File: src/rtl/pc_gen.sv
// pc_gen: program-counter generator for the fetch stage.
//
// Generates the instruction-fetch address. After reset the PC spends one
// BOOT cycle at RESET_VEC and then advances by STEP each cycle. Branch/jump
// redirects and traps replace the sequential PC. A redirect or trap that
// arrives while the pipeline is stalled is held in a one-entry buffer and
// applied on the first unstalled edge.
//
// Build option: define PC_ALIGN_CHK_EN to check redirect-target alignment.
// A target with any low log2(STEP) bit set is then replaced by TRAP_VEC and
// handled as a trap, and misalign pulses for one cycle. Without the macro,
// targets are used as given and misalign stays 0.
//
// Ports:
//   clk_pc        in   clock, rising edge
//   rst_pc        in   asynchronous active-high reset
//   stall         in   pipeline stall, PC holds
//   redir_valid   in   redirect request (one-cycle pulse)
//   redir_target  in   redirect target address
//   trap_valid    in   trap request (one-cycle pulse), target TRAP_VEC
//   pc            out  current fetch address (registered)
//   pc_seq        out  pc + STEP, wraps modulo 2^ADDR_W
//   pc_valid      out  pc holds a fetchable address
//   redir_pending out  a redirect/trap is buffered during a stall
//   misalign      out  misaligned redirect target substituted (pulse)
module pc_gen #(
  parameter int unsigned         ADDR_W    = 32,
  parameter logic [ADDR_W-1:0]   RESET_VEC = {ADDR_W{1'b0}},
  parameter logic [ADDR_W-1:0]   TRAP_VEC  = ADDR_W'(32'h0000_0100),
  parameter int unsigned         STEP      = 4
) (
  input  logic              clk_pc,
  input  logic              rst_pc,
  input  logic              stall,
  input  logic              redir_valid,
  input  logic [ADDR_W-1:0] redir_target,
  input  logic              trap_valid,
  output logic [ADDR_W-1:0] pc,
  output logic [ADDR_W-1:0] pc_seq,
  output logic              pc_valid,
  output logic              redir_pending,
  output logic              misalign
);

  localparam logic [ADDR_W-1:0] STEP_V = ADDR_W'(STEP);

  typedef enum logic [1:0] {
    S_BOOT = 2'd0,
    S_RUN  = 2'd1,
    S_PEND = 2'd2
  } state_t;

  state_t            r_state;
  logic [ADDR_W-1:0] r_pc;
  logic [ADDR_W-1:0] r_buf;
  logic              r_buf_trap;
  logic              r_pc_valid;
  logic              r_pending;
  logic              r_misalign;

  state_t            w_state_nxt;
  logic [ADDR_W-1:0] w_pc_nxt;
  logic [ADDR_W-1:0] w_buf_nxt;
  logic              w_buf_trap_nxt;
  logic              w_mis_nxt;
  logic              w_mis;
  logic              w_eff_trap;
  logic              w_eff_redir;

`ifdef PC_ALIGN_CHK_EN
  // With STEP=1 the mask is zero, so no target is ever flagged.
  localparam logic [ADDR_W-1:0] ALIGN_MASK = ADDR_W'(STEP - 1);
  assign w_mis = redir_valid && ((redir_target & ALIGN_MASK) != {ADDR_W{1'b0}});
`else
  assign w_mis = 1'b0;
`endif

  // A misaligned redirect behaves exactly like a trap from here on.
  assign w_eff_trap  = trap_valid | w_mis;
  assign w_eff_redir = redir_valid & ~w_mis;

  // Next-state, next-PC and pending-buffer selection.
  always_comb begin
    w_state_nxt    = r_state;
    w_pc_nxt       = r_pc;
    w_buf_nxt      = r_buf;
    w_buf_trap_nxt = r_buf_trap;
    w_mis_nxt      = 1'b0;
    case (r_state)
      S_BOOT: begin
        // Inputs are ignored for the single boot cycle.
        w_state_nxt = S_RUN;
      end
      S_RUN: begin
        // Substitution only matters if a real trap is not already winning.
        w_mis_nxt = w_mis & ~trap_valid;
        if (w_eff_trap && !stall) begin
          w_pc_nxt = TRAP_VEC;
        end else if (w_eff_redir && !stall) begin
          w_pc_nxt = redir_target;
        end else if (w_eff_trap || w_eff_redir) begin
          w_buf_nxt      = w_eff_trap ? TRAP_VEC : redir_target;
          w_buf_trap_nxt = w_eff_trap;
          w_state_nxt    = S_PEND;
        end else if (stall) begin
          w_pc_nxt = r_pc;
        end else begin
          w_pc_nxt = r_pc + STEP_V;
        end
      end
      S_PEND: begin
        w_mis_nxt = w_mis & ~trap_valid;
        if (stall) begin
          // Trap always overwrites; a redirect never displaces a trap.
          if (w_eff_trap) begin
            w_buf_nxt      = TRAP_VEC;
            w_buf_trap_nxt = 1'b1;
          end else if (w_eff_redir && !r_buf_trap) begin
            w_buf_nxt = redir_target;
          end else begin
            w_buf_nxt = r_buf;
          end
        end else begin
          // Release: same-cycle arrivals follow the same overwrite rules.
          w_state_nxt    = S_RUN;
          w_buf_nxt      = {ADDR_W{1'b0}};
          w_buf_trap_nxt = 1'b0;
          if (w_eff_trap) begin
            w_pc_nxt = TRAP_VEC;
          end else if (w_eff_redir && !r_buf_trap) begin
            w_pc_nxt = redir_target;
          end else begin
            w_pc_nxt = r_buf;
          end
        end
      end
      default: begin
        // Unreachable encoding: recover through BOOT at the reset vector.
        w_state_nxt    = S_BOOT;
        w_pc_nxt       = RESET_VEC;
        w_buf_nxt      = {ADDR_W{1'b0}};
        w_buf_trap_nxt = 1'b0;
      end
    endcase
  end

  // State, PC, buffer and registered status outputs.
  always_ff @(posedge clk_pc or posedge rst_pc) begin
    if (rst_pc) begin
      r_state    <= S_BOOT;
      r_pc       <= RESET_VEC;
      r_buf      <= {ADDR_W{1'b0}};
      r_buf_trap <= 1'b0;
      r_pc_valid <= 1'b0;
      r_pending  <= 1'b0;
      r_misalign <= 1'b0;
    end else begin
      r_state    <= w_state_nxt;
      r_pc       <= w_pc_nxt;
      r_buf      <= w_buf_nxt;
      r_buf_trap <= w_buf_trap_nxt;
      r_pc_valid <= 1'b1;
      r_pending  <= (w_state_nxt == S_PEND);
      r_misalign <= w_mis_nxt;
    end
  end

  assign pc            = r_pc;
  assign pc_seq        = r_pc + STEP_V;
  assign pc_valid      = r_pc_valid;
  assign redir_pending = r_pending;
  assign misalign      = r_misalign;

endmodule

File: config.mk
export PLATFORM = asap7
export DESIGN_NAME = pc_gen
export DESIGN_NICKNAME = d
export VERILOG_FILES = /design/src/rtl/pc_gen.sv
export SDC_FILE = /design/constraint.sdc
export NUM_CORES = 1
export LEC_CHECK = 0
export BUFFER_PORTS_ARGS = -buffer_cell BUFx2_ASAP7_75t_R
export CORE_UTILIZATION = 45
export CORNER = TC
export DETAILED_ROUTE_END_ITERATION = 6
export GPL_TIMING_DRIVEN = 1
export PLACE_DENSITY = 0.68
export RECOVER_POWER = 50
export REMOVE_ABC_BUFFERS = 1
export SYNTH_ARGS = -nofsm -noshare
export SYNTH_HDL_FRONTEND = slang
export SYNTH_SLANG_ARGS = --single-unit
File: constraint.sdc
# times in ps, capacitances in fF
create_clock -name clk_pc -period 870 [get_ports clk_pc]
set_clock_uncertainty 5 [all_clocks]
set_input_delay 0 -clock clk_pc [delete_from_list [all_inputs] [get_ports clk_pc]]
set_output_delay 0 -clock clk_pc [all_outputs]
set_load 1 [all_outputs]
-- Word-level counts from Yosys, hierarchy flattened
Cells that the tools add are included.
- bitwise gates (word level): 1
- add/sub/neg operators: 1
- muxes and demuxes: 25
- equality and inequality tests: 10
- reductions and logical operators: 10
- operator list (cell ; count):
    32-bit two-way mux ; 12
    32-bit case mux with 3 select lines ; 2
    32-bit by 3-bit adder with 32-bit output, second input constant ; 1
    2-bit two-way mux ; 4
    2-bit != test, second input constant ; 4
    4-bit != test, second input constant ; 2
    4-bit AND reduction ; 2
    2-bit case mux with 3 select lines ; 1
    1-bit two-way mux ; 5
    5-bit AND reduction ; 1
    2-bit == test, second input constant ; 2
    1-bit logical AND ; 3
    3-bit != test, second input constant ; 1
    1-bit case mux with 3 select lines ; 1
    2-bit by 1-bit == test with 1-bit output, second input constant ; 1
    1-bit logical NOT ; 2
    2-bit logical NOT ; 1
    1-bit logical OR ; 1
    1-bit NOT ; 1
- bits in registers: 69
- input bits: 37
- logic and storage cells: 53
- output and inout port bits: 67

-- Logic depth before layout (Yosys ltp)
Gate-level depths: netlist of the first run.
- word-level depth: 6
- gate-level depth with buffers: 8
- depth with buffers taken out: 5

-- Worst setup path before layout of the first run
OpenSTA, ideal clock, no wires.
- path type: register -> register
- from: register r_pc[2], in the netlist pc[2]
- to: register r_pc[30], in the netlist pc[30]
- arrival time: 330.8 ps
- path buffers: 3
- setup time: 19.0 ps
- required time: 846.0 ps
- cell stages (with the launch flop): 9
- period minus slack after synthesis: 354.8 ps
- setup slack: 515.2 ps
- cells stage by stage: DFFASRHQNx1 > BUFx3 > OR5x1 > BUFx3 > OR5x1 > BUFx6f > NOR3x2 > AND5x2 > OA31x2
- longest elaborated chain between the ends: 6
- RTL lines (what ; RTL line ; RTL):
    start, declared ; 54 ; logic [ADDR_W-1:0] r_pc;
    start signal, assigned ; 159 ; r_pc <= w_pc_nxt;
    32-bit by 3-bit adder with 32-bit output ; 108 ; w_pc_nxt = r_pc + STEP_V;
    32-bit two-way mux ; 105 ; end else if (stall) begin
    32-bit two-way mux ; 101 ; end else if (w_eff_trap || w_eff_redir) begin
    32-bit two-way mux ; 99 ; end else if (w_eff_redir && !stall) begin
    32-bit two-way mux ; 97 ; if (w_eff_trap && !stall) begin
    32-bit case mux with 3 select lines ; 89 ; case (r_state)
No other way between the ends. The select of a mux whose other input is x is not followed.
A chain may end at the register's enable or synchronous reset.

-- Worst setup path in the final report of the first run
- from: register r_pc[2], in the netlist pc[2]
- to: output pc_seq[30]
- longest elaborated chain between the ends: 1
- RTL lines (what ; RTL line ; RTL):
    32-bit by 3-bit adder with 32-bit output ; 169 ; assign pc_seq = r_pc + STEP_V;
    end, declared ; 39 ; output logic [ADDR_W-1:0] pc_seq,
No other way between the ends.

==> run_results.csv, run 1 <==
group,metric,value,unit
drt,drt_iter0_drc,360,
timing,fin_crit_sh,55.5,%
floorplan,die_w,15.1,um
synthesis,postSynthAreaPerCell,0.131,um^2
global_routing,grt.total_usage,11.2,%
timing,setup_viol_count_final,0,
synthesis,yosys.area.top_type_share,33.6,%
drt,ant_nets,0,
clock_network,cts_sink_count,68,
cells_and_area,multi_input_comb_area,44.0,um^2
global_routing,grt_start_max_net_pins,69,
setup_path,crit_path_max_incr_delay,105,ps
drt,drc,0,
floorplan,num_rows,48,
pwr,power_per_cell_area,5520,mW/mm^2
clock_network,tritoncts_buffer_count,9,
setup_path,critical_path_required,865,ps
synthesis,post-synth-top-count-cell,"INVx1",
synthesis,ys_warn_count,1,
synthesis,yosys-top-cells-count,"INVx1, DFFASRHQNx1, OA21x2, NAND2x1, BUFx2",
run_status,outcome,"finished, violations left",
floorplan,initial_core_util,45.5,%
global_routing,gr-total-overflow,0,
setup_path,number_of_buffer_and_inverter_stages_on_the_critical_path,1,
timing,hold_violations,0,
floorplan,core_region_area,169,um^2
pwr,ir_worst_vdd,1.28,mV
cells_and_area,fin_cells,892,
setup_path,timing_worst_setup_path_type,"reg2out",
pwr,finalPower,0.516,mW
place,dpl.hpwl,1360,um
clock_network,clk_root_buffer_cell,"BUFx4",
cells_and_area,final_cell_area,93.5,um^2
cells_and_area,seq_area,25.8,um^2
cells_and_area,ratio_of_cells_with_drive_above_1_in_the_final_layout,44.5,%
synthesis,ys_top_cells_by_area,"DFFASRHQNx1, AO221x1, OA21x2",
floorplan,die_area,227,um^2
setup_path,crit_path_end_kind,"primary output",
timing,tightestPinTransition,329,ps
timing,unrepaired_setup_endpoints_after_global_routing,"false",
synthesis,syn_inst,586,
clock_network,cts-htree-levels,3,
synthesis,synth-main-ff-cell,"DFFASRHQNx1",
timing,max_slew_margin,-2.67,%
setup_path,worstPathArrival,478,ps
synthesis,seq_area_frac_synth,33.6,%
pwr,static-leakage-power,63.0,nW
setup_path,path_max_fanout,14,
setup_path,critical_path.cell_chain,"OR5x1, OR5x1, OR3x1, NOR2x1, XNOR2x2, BUFx2",
cells_and_area,nFillCells,953,
place,dpl-instance-area,86.4,um^2
clock_network,cts.reportedPaths.clkPinSlew,23,ps
run_status,failed_checks,"max-slew violations",
drt,routed-via-count,6940,
synthesis,synthArstFlopShare,100,%
timing,timing.setup.tns,0,ps
clock_network,cts.path.max_buffers,2,
global_routing,grt_pass1_vias,6454,
drt,vias_per_cell,7.78,
drt,wl_per_cell,2.38,um
place,io_buffer_count,102,
drt,routed_wl,2120,um
floorplan,die_h,15.1,um
synthesis,mappedNetlistArea,76.8,um^2
timing,final_max_slew_viol_count,41,
setup_path,ff2ff_setup_slack,399,ps
timing,max_clock_freq,2070,MHz
place,place_congestion,0.563,
synthesis,synth_top_area_cell,"DFFASRHQNx1",
cells_and_area,syn2layout_area_growth,21.7,%
floorplan,io_pins,104,
min_path,timing.hold.worst.class,"in2reg",
timing,layout_min_cycle_time,483,ps
cells_and_area,insertedDiodeCount,0,
cells_and_area,finalNetCount,828,
flow_run,max_cap_viol_count,0,
clock_network,worstSkewPairLatency,64,ps
drt,first_pass_iteration_count_of_the_detailed_router,4,
clock_network,tritoncts,"built",
setup_path,worst_setup_path_start_kind,"flop",
setup_path,critical_path_s_slowest_cell,"OR5x1",
cells_and_area,final_core_util,55.4,%
synthesis,yosysUniqueCellTypes,40,
place,dp.cells,805,
synthesis,yosys_register_bits,68,
setup_path,path_delay_family,"simple AND/OR/NAND/NOR gates",
global_routing,grt_pass1_wl,3250,um
setup_path,crit_path_frequent_cell,"OR5x1",
## where the power goes
group | internal (mW) | switching (mW)
Clock | 0.0381 | 0.0334
Sequential | 0.135 | 0.0462
Combinational | 0.141 | 0.122
## area by class of cell
type	instances	area share, %
Tie cell	70	3.28
Sequential cell	68	27.6
Timing Repair Buffer	176	13.8
Multi-Input combinational cell	395	47.1
Clock buffer	16	2.00
Inverter	71	3.34
Tap cell	96	2.99
## stage by stage
| stage | setup WS [ps] | hold slack (ps) |
|---|---|---|
| global route | 380 | 0.419 |
| global placement | 424 | 29.3 |
| detailed placement | 420 | 29.7 |
| finish | 387 | 3.27 |
| floorplan | 424 | 1.62 |
| CTS | 392 | 0.215 |
## cells by family after synthesis
kind of cell,synth area share (%)
flops,33.6
buf+inv,9.04
xor+xnor,3.99
other cells,0.114
compound gates,31.8
simple gates,21.5
## layer usage
metal | global-route usage [%] | wire length [um] | part of all wire (%)
M2 | 25.0 | 734 | 35
M3 | 22.9 | 1030 | 49
M4 | 3.06 | 278 | 13
M5 | 3.57 | 75 | 3.5
M6 | 0 | 0 | 0
M7 | 0 | 0 | 0
## state kept, by name, indices dropped and copies added, names as in the netlist
signal / flops
r_state: 1
pc_valid: 1
redir_pending: 1
r_buf_trap: 1
pc: 32
r_buf: 32
## worst paths after layout
kind | depth (start not counted) | startpoint | endpoint
max | 6 | pc[2] | pc_seq[30]
min | 4 | redir_target[10] | pc[10]
max reg2reg | 6 | redir_pending | pc[14]
min reg2reg | 2 | pc[0] | pc[0]
max in group asynchronous | 4 | rst_pc | pc[16]
min in group asynchronous | 4 | rst_pc | r_buf[5]
## tightest hold or removal path: cells and delay by family
kind / cells / cell delay (ps)
buf+inv: 2 / 35
compound gates: 2 / 52
## layout by cell type (no fill, tap or decap), types with 2 or more instances in the layout
| master | count |
|---|---|
| OR5x1 | 6 |
| OA21x2 | 53 |
| NOR3x1 | 2 |
| BUFx2 | 177 |
| NAND2x1 | 47 |
| OR2x2 | 12 |
| AOI21x1 | 6 |
| BUFx3 | 2 |
| AO222x2 | 2 |
| TIEHIx1 | 69 |
| AND3x1 | 24 |
| OA211x2 | 35 |
| DFFASRHQNx1 | 68 |
| BUFx8 | 3 |
| AND4x1 | 7 |
| AND5x1 | 2 |
| NOR2x1 | 12 |
| AO21x1 | 29 |
| AO32x1 | 9 |
| AO221x1 | 40 |
| XNOR2x2 | 17 |
| INVx1 | 70 |
| OA22x2 | 8 |
| OA31x2 | 7 |
| AND2x2 | 20 |
| BUFx4 | 9 |
| OR4x1 | 13 |
| OAI21x1 | 4 |
| AO31x2 | 2 |
| OR3x1 | 28 |
## timing repair
item | in CTS | in global routing
hold buffers | 68 | 3
setup buffers | 0 | 0
setup endpoints to repair | 0 | 0
hold endpoints to repair | 113 | 3
resized for setup | 0 | 0
(Power assumes the default switching activity.)
==> run 2: changes to the inputs <==
Settings changed: ABC_AREA set to 1, PLACE_DENSITY 0.68 to 0.67.
Clock period 870 ps to 450 ps, I/O delays scaled along.
==> run_results.csv, run 2 <==
group,metric,value,unit
pwr,static-leakage-power,73.7,nW
timing,tightestPinTransition,436,ps
cells_and_area,commonest_non_fill_non_tap_cells_in_the_layout,"BUFx2, NOR2x1, INVx1",
floorplan,die_area,244,um^2
global_routing,grt.total_usage,10.9,%
clock_network,post_cts_resize_count,0,
drt,first_pass_iteration_count_of_the_detailed_router,4,
timing,final_max_slew_viol_count,48,
clock_network,cts.path.max_buffers,2,
setup_path,critical_path_s_slowest_cell,"DFFASRHQNx1",
place,place_congestion,0.582,
cells_and_area,syn2layout_area_growth,24.3,%
floorplan,die_h,15.6,um
synthesis,seq_area_frac_synth,30.9,%
setup_path,path_max_fanout,21,
clock_network,tritoncts,"built",
pwr,power.sequential.fraction,31.4,%
synthesis,yosys-top-cells-count,"NOR2x1, OA21x2, INVx1, NAND2x1, DFFASRHQNx1",
drt,drt_iter0_drc,112,
timing,max_slew_margin,-36.2,%
drt,wl_per_cell,2.08,um
timing,layout_min_cycle_time,388,ps
drt,drc,0,
cells_and_area,insertedDiodeCount,0,
pwr,power_per_cell_area,12200,mW/mm^2
global_routing,grt_start_max_net_pins,48,
clock_network,worstSkewPairLatency,66,ps
clock_network,post_cts_setup_buffer_count,0,
pwr,combinationalPowerShare,57.5,%
synthesis,ys_warn_count,1,
synthesis,ys_top_cells_by_area,"DFFASRHQNx1, OA21x2, NOR2x1",
pwr,internal_power,0.699,mW
global_routing,grt_pass1_vias,6825,
pwr,ir_worst_vdd,2.97,mV
place,dpl-instance-area,94.7,um^2
synthesis,yosys_register_bits,68,
setup_path,worst_setup_path_start_kind,"flop",
pwr,power.share.switching,44.9,%
clock_network,cts_stage_hold_buffer_count,98,
cells_and_area,layout_commonest_cell,"BUFx2",
floorplan,core_region_area,183,um^2
setup_path,timing_worst_setup_path_type,"reg2reg",
synthesis,synthArstFlopShare,100,%
run_status,outcome,"finished, violations left",
timing,setup_viol_count_final,0,
floorplan,die_w,15.6,um
cells_and_area,ratio_of_cells_with_drive_above_1_in_the_final_layout,40.5,%
synthesis,post-synth-top-count-cell,"NOR2x1",
floorplan,initial_core_util,45.5,%
clock_network,cts-htree-levels,3,
drt,vias_per_cell,6.94,
drt,ant_nets,0,
global_routing,grt_pass1_wl,3400,um
global_routing,gr-total-overflow,0,
clock_network,clk_root_buffer_cell,"BUFx4",
timing,hold_violations,0,
min_path,timing.hold.worst.class,"in2reg",
setup_path,critical_path.cell_chain,"INVx1, NAND2x1, AO21x1, INVx1, AOI21x1, INVx3, BUFx3, AOI21x1, BUFx2, AOI22x1, BUFx2",
run_status,failed_checks,"max-slew violations",
synthesis,yosys.area.top_type_share,30.9,%
floorplan,io_pins,104,
timing,unrepaired_setup_endpoints_after_global_routing,"false",
setup_path,crit_path_max_incr_delay,75,ps
pwr,power_switching,0.569,mW
cells_and_area,final_cell_area,104,um^2
drt,routed-via-count,7215,
clock_network,cts_sink_count,68,
synthesis,synth_top_area_cell,"DFFASRHQNx1",
synthesis,yosysUniqueCellTypes,25,
cells_and_area,final_core_util,56.6,%
place,dpl.hpwl,1560,um
floorplan,num_rows,50,
synthesis,synth-main-ff-cell,"DFFASRHQNx1",
flow_run,max_cap_viol_count,0,
cells_and_area,finalNetCount,972,
timing,max_clock_freq,2580,MHz
setup_path,critical_path_required,495,ps
drt,routed_wl,2160,um
clock_network,cts.reportedPaths.clkPinSlew,26,ps
synthesis,postSynthAreaPerCell,0.122,um^2
timing,fin_crit_sh,86.2,%
synthesis,syn_inst,684,
place,io_buffer_count,102,
pwr,power_frac_clock,11.0,%
synthesis,mappedNetlistArea,83.3,um^2
timing,worst_hold_slack,2.08,ps
setup_path,crit_path_end_kind,"flop",
setup_path,worstPathArrival,433,ps
clock_network,tritoncts_buffer_count,9,
run 2: changes by cell type in the layout (fill, tap and decap cells not counted), moves of 24 or more:
cell | previous run | this run
OR3x1 | 28 | 0
AOI22x1 | 1 | 30
AOI21x1 | 6 | 57
AO221x1 | 40 | 0
OA211x2 | 35 | 1
OA21x2 | 53 | 84
BUFx2 | 177 | 201
NOR2x1 | 12 | 90
OAI21x1 | 4 | 40
run 2: final cells by class:
class / count / area [um^2]
multi-input cells: 486 / 50.3
repair buffers: 214 / 15.8
fillers: 1022 / 79.4
clock buffers: 12 / 1.50
tie cells: 70 / 3.06
flip-flops and latches: 68 / 25.8
clock inverters: 4 / 0.350
well taps: 100 / 2.92
inverters: 86 / 3.79
run 2: power by group through the flow:
stage	Combinational (mW)	Clock [mW]	Sequential, mW
6_report	0.730	0.140	0.399
5_1_grt	0.767	0.145	0.404
4_1_cts	0.730	0.140	0.398
3_5_place_dp	0.687	0	0.404
3_3_place_gp	0.680	0	0.402
2_1_floorplan	0.520	0	0.386
run 2: worst max-delay path, delay by kind of cell (launching register included):
| kind | cells | cell delay [ps] |
|---|---|---|
| buffers and inverters | 6 | 186 |
| DFF | 1 | 75 |
| AOI/OAI and AO/OA | 4 | 72 |
| and+or+nand+nor | 1 | 27 |
run 2: routing by layer:
layer / wire length (um) / share of wire, % / global-route usage (%)
M3: 1080 / 50 / 22.9
M7: 0 / 0 / 0
M6: 0 / 0 / 0
M5: 64 / 3.0 / 2.93
M2: 787 / 36 / 24.7
M4: 228 / 11 / 2.24
run 2: cells by family (layout without fill, tap and decap cells):
logic type	after synthesis	in the layout	share of synthesized area, %
DFF	68	68	30.9
AOI/OAI and AO/OA	243	243	32.6
xor gates and xnor gates	18	18	3.47
and+or+nand+nor	225	225	24.4
buffers and inverters	128	316	8.49
other	2	70	0.105
run 2: worst paths after layout:
check                            startpoint        end  slack (ps)  depth (start not counted)
setup reg to reg                 r_state[0]  r_buf[18]          62                         11
setup / recovery                 r_state[0]  r_buf[18]          62                         11
hold / removal             redir_target[16]  r_buf[16]           2                          6
min in group asynchronous            rst_pc  r_buf[16]          69                          4
max in group asynchronous            rst_pc     pc[30]         176                          5
hold reg to reg                   r_buf[16]  r_buf[16]          52                          1
run 2: per-stage QoR:
step	setup TNS (ps)	power, mW	worst slack [ps]	std cells
floorplan	-1154	0.907	-61.8	710
global placement	0	1.08	117	926
detailed placement	0	1.09	111	926
CTS	0	1.27	84.3	1040
global route	0	1.32	48.5	1040
finish	0	1.27	62.1	1040
==> run 3: changes to the inputs <==
Clock period 450 ps to 360 ps, I/O delays scaled along.
==> run_results.csv, run 3 (synthesis results as in run 2) <==
group,metric,value,unit
min_path,timing.hold.worst_endpoint,"pc[8]",
cells_and_area,nFillCells,1023,
timing,max_slew_margin,38.0,%
floorplan,io_pins,104,
timing,setup_viol_count_final,0,
cells_and_area,ratio_of_cells_with_drive_above_1_in_the_final_layout,41.7,%
global_routing,grt_start_max_net_pins,42,
timing,final_max_slew_viol_count,0,
clock_network,cts.path.max_buffers,2,
flow_run,max_cap_viol_count,0,
timing,tightestPinTransition,198,ps
pwr,power_switching,0.714,mW
place,io_buffer_count,102,
setup_path,worst_reg2reg_path_startpoint,"r_state[0]",
setup_path,crit-reg2reg-capture,"r_buf[16]",
place,dpl.hpwl,1600,um
min_path,hold_start,"redir_target[8]",
drt,drt_iter0_drc,138,
drt,routed_wl,2190,um
drt,first_pass_iteration_count_of_the_detailed_router,4,
floorplan,num_rows,50,
cells_and_area,seq_area,25.8,um^2
cells_and_area,layout_commonest_cell,"BUFx2",
setup_path,timing_worst_setup_path_type,"reg2reg",
cells_and_area,multi_input_comb_area,50.4,um^2
setup_path,path_max_fanout,14,
timing,unrepaired_setup_endpoints_after_global_routing,"false",
drt,vias_per_cell,6.85,
clock_network,cts-htree-levels,3,
global_routing,grt_pass1_wl,3440,um
floorplan,initial_core_util,45.5,%
cells_and_area,insertedDiodeCount,0,
floorplan,die_h,15.6,um
setup_path,worst_setup_path_start_kind,"flop",
floorplan,die_w,15.6,um
setup_path,critical_path_required,401,ps
clock_network,cts.reportedPaths.clkPinSlew,23,ps
pwr,ir_worst_vdd,4.04,mV
min_path,timing.hold.worst.class,"in2reg",
floorplan,core_region_area,183,um^2
timing,layout_min_cycle_time,349,ps
drt,ant_nets,0,
global_routing,gr-total-overflow,0,
floorplan,die_area,244,um^2
timing,max_clock_freq,2870,MHz
timing,worst_hold_slack,4.19,ps
clock_network,tritoncts,"built",
global_routing,grt.total_usage,11.1,%
pwr,power_per_cell_area,15400,mW/mm^2
place,place_congestion,0.577,
clock_network,clk_root_buffer_cell,"BUFx4",
drt,drc,0,
global_routing,grt_pass1_vias,6883,
clock_network,cts_sink_count,68,
pwr,power_frac_clock,10.4,%
setup_path,crit_path_end_kind,"flop",
run_status,outcome,"finished, final reports clean",
clock_network,tritoncts_buffer_count,9,
clock_network,worstSkewPairLatency,63,ps
pwr,static-leakage-power,75.0,nW
setup_path,worstPathArrival,390,ps
min_path,hold-path-cell-count,6,
pwr,internal_power,0.896,mW
cells_and_area,commonest_non_fill_non_tap_cells_in_the_layout,"BUFx2, NOR2x1, OA21x2",
cells_and_area,finalNetCount,985,
place,dpl-instance-area,95.3,um^2
drt,wl_per_cell,2.08,um
timing,hold_violations,0,
cells_and_area,syn2layout_area_growth,25.7,%
timing,fin_crit_sh,96.9,%
cells_and_area,final_cell_area,105,um^2
pwr,power.share.switching,44.3,%
setup_path,worstRegToRegCells,11,
pwr,power.sequential.fraction,30.4,%
drt,routed-via-count,7208,
setup_path,ff2ff_setup_slack,11,ps
pwr,combinationalPowerShare,59.1,%
==> run 3: cell count changes in the layout (fill, tap and decap cells not counted) <==
cell     previous run  this run
INVx5               1         0
BUFx4f              0         1
BUFx2             201       212
INVx3               2         0
NAND2x2             1         2
INVx1              85        83
INVx4               2         1
BUFx3              12        16
BUFx6f              1         2
NAND2x1            70        69
INVx2               0         2
==> run 3: area by class of cell <==
cell class,instances,share of cell area [%]
repair buffers,227,16.2
clock buffers,16,1.71
multi-input cells,486,48.1
inverters,86,3.66
well taps,100,2.78
tie cells,70,2.92
flip-flops and latches,68,24.6
==> run 3: repair_timing <==
item,CTS,global route
setup buffers,0,1
gates resized for setup,0,2
hold buffers,104,0
endpoints found under the hold margin,94,0
endpoints found under the setup margin,0,15
==> run 3: through the flow <==
| step | util [%] | setup slack, ps | setup TNS, ps | power, mW | std cells |
|---|---|---|---|---|---|
| 2_1_floorplan | - | -152 | -5248 | 1.13 | 710 |
| 3_3_place_gp | 52.1 | 46.3 | 0 | 1.37 | 932 |
| 3_5_place_dp | 52.1 | 37.3 | 0 | 1.38 | 932 |
| 4_1_cts | 57.2 | 4.43 | 0 | 1.61 | 1052 |
| 5_1_grt | 57.2 | 0.869 | 0 | 1.67 | 1053 |
| 6_report | 57.2 | 11.2 | 0 | 1.61 | 1053 |
==> run 3: worst max-delay path, stage by stage, from the launching register on <==
cell and delay (ps):
DFFASRHQNx1 77, INVx2 24, NAND2x2 17, AO21x1 26, INVx1 14, AOI21x1 18, INVx4 31, BUFx6f 35
AOI21x1 14, BUFx2 25, AOI22x1 14, BUFx2 21
==> run 3: how the worst max path moves through the flow <==
stage | start | endpoint | slack [ps] | cells past startpoint
6_report | r_state[0] | r_buf[16] | 11 | 11
5_1_grt | r_state[0] | r_buf[12] | 0.9 | 11
4_1_cts | pc[2] | pc_seq[25] | 4 | 7
3_5_place_dp | r_state[0] | pc[0] | 37 | 8
3_3_place_gp | r_state[0] | pc[1] | 46 | 8
2_1_floorplan | r_state[0] | r_buf_trap | -152 | 8
==> run 3: power groups by stage <==
stage,combinational (mW),sequential [mW],clock (mW)
after floorplan,0.650,0.483,0
after global placement,0.870,0.496,0
after detailed placement,0.879,0.499,0
after CTS,0.945,0.493,0.169
after global routing,0.999,0.498,0.177
final,0.952,0.490,0.168
==> run 3: layer usage <==
| metal | vias to the layer above | part of all wire (%) | global-route usage (%) | routed length, um |
|---|---|---|---|---|
| M1 | 2677 | - | - | - |
| M2 | 3953 | 36 | 25.2 | 794 |
| M3 | 502 | 50 | 23.0 | 1090 |
| M4 | 76 | 11 | 2.48 | 238 |
| M5 | 0 | 3.1 | 3.18 | 68 |
| M6 | 0 | 0 | 0 | 0 |
| M7 | - | 0 | 0 | 0 |
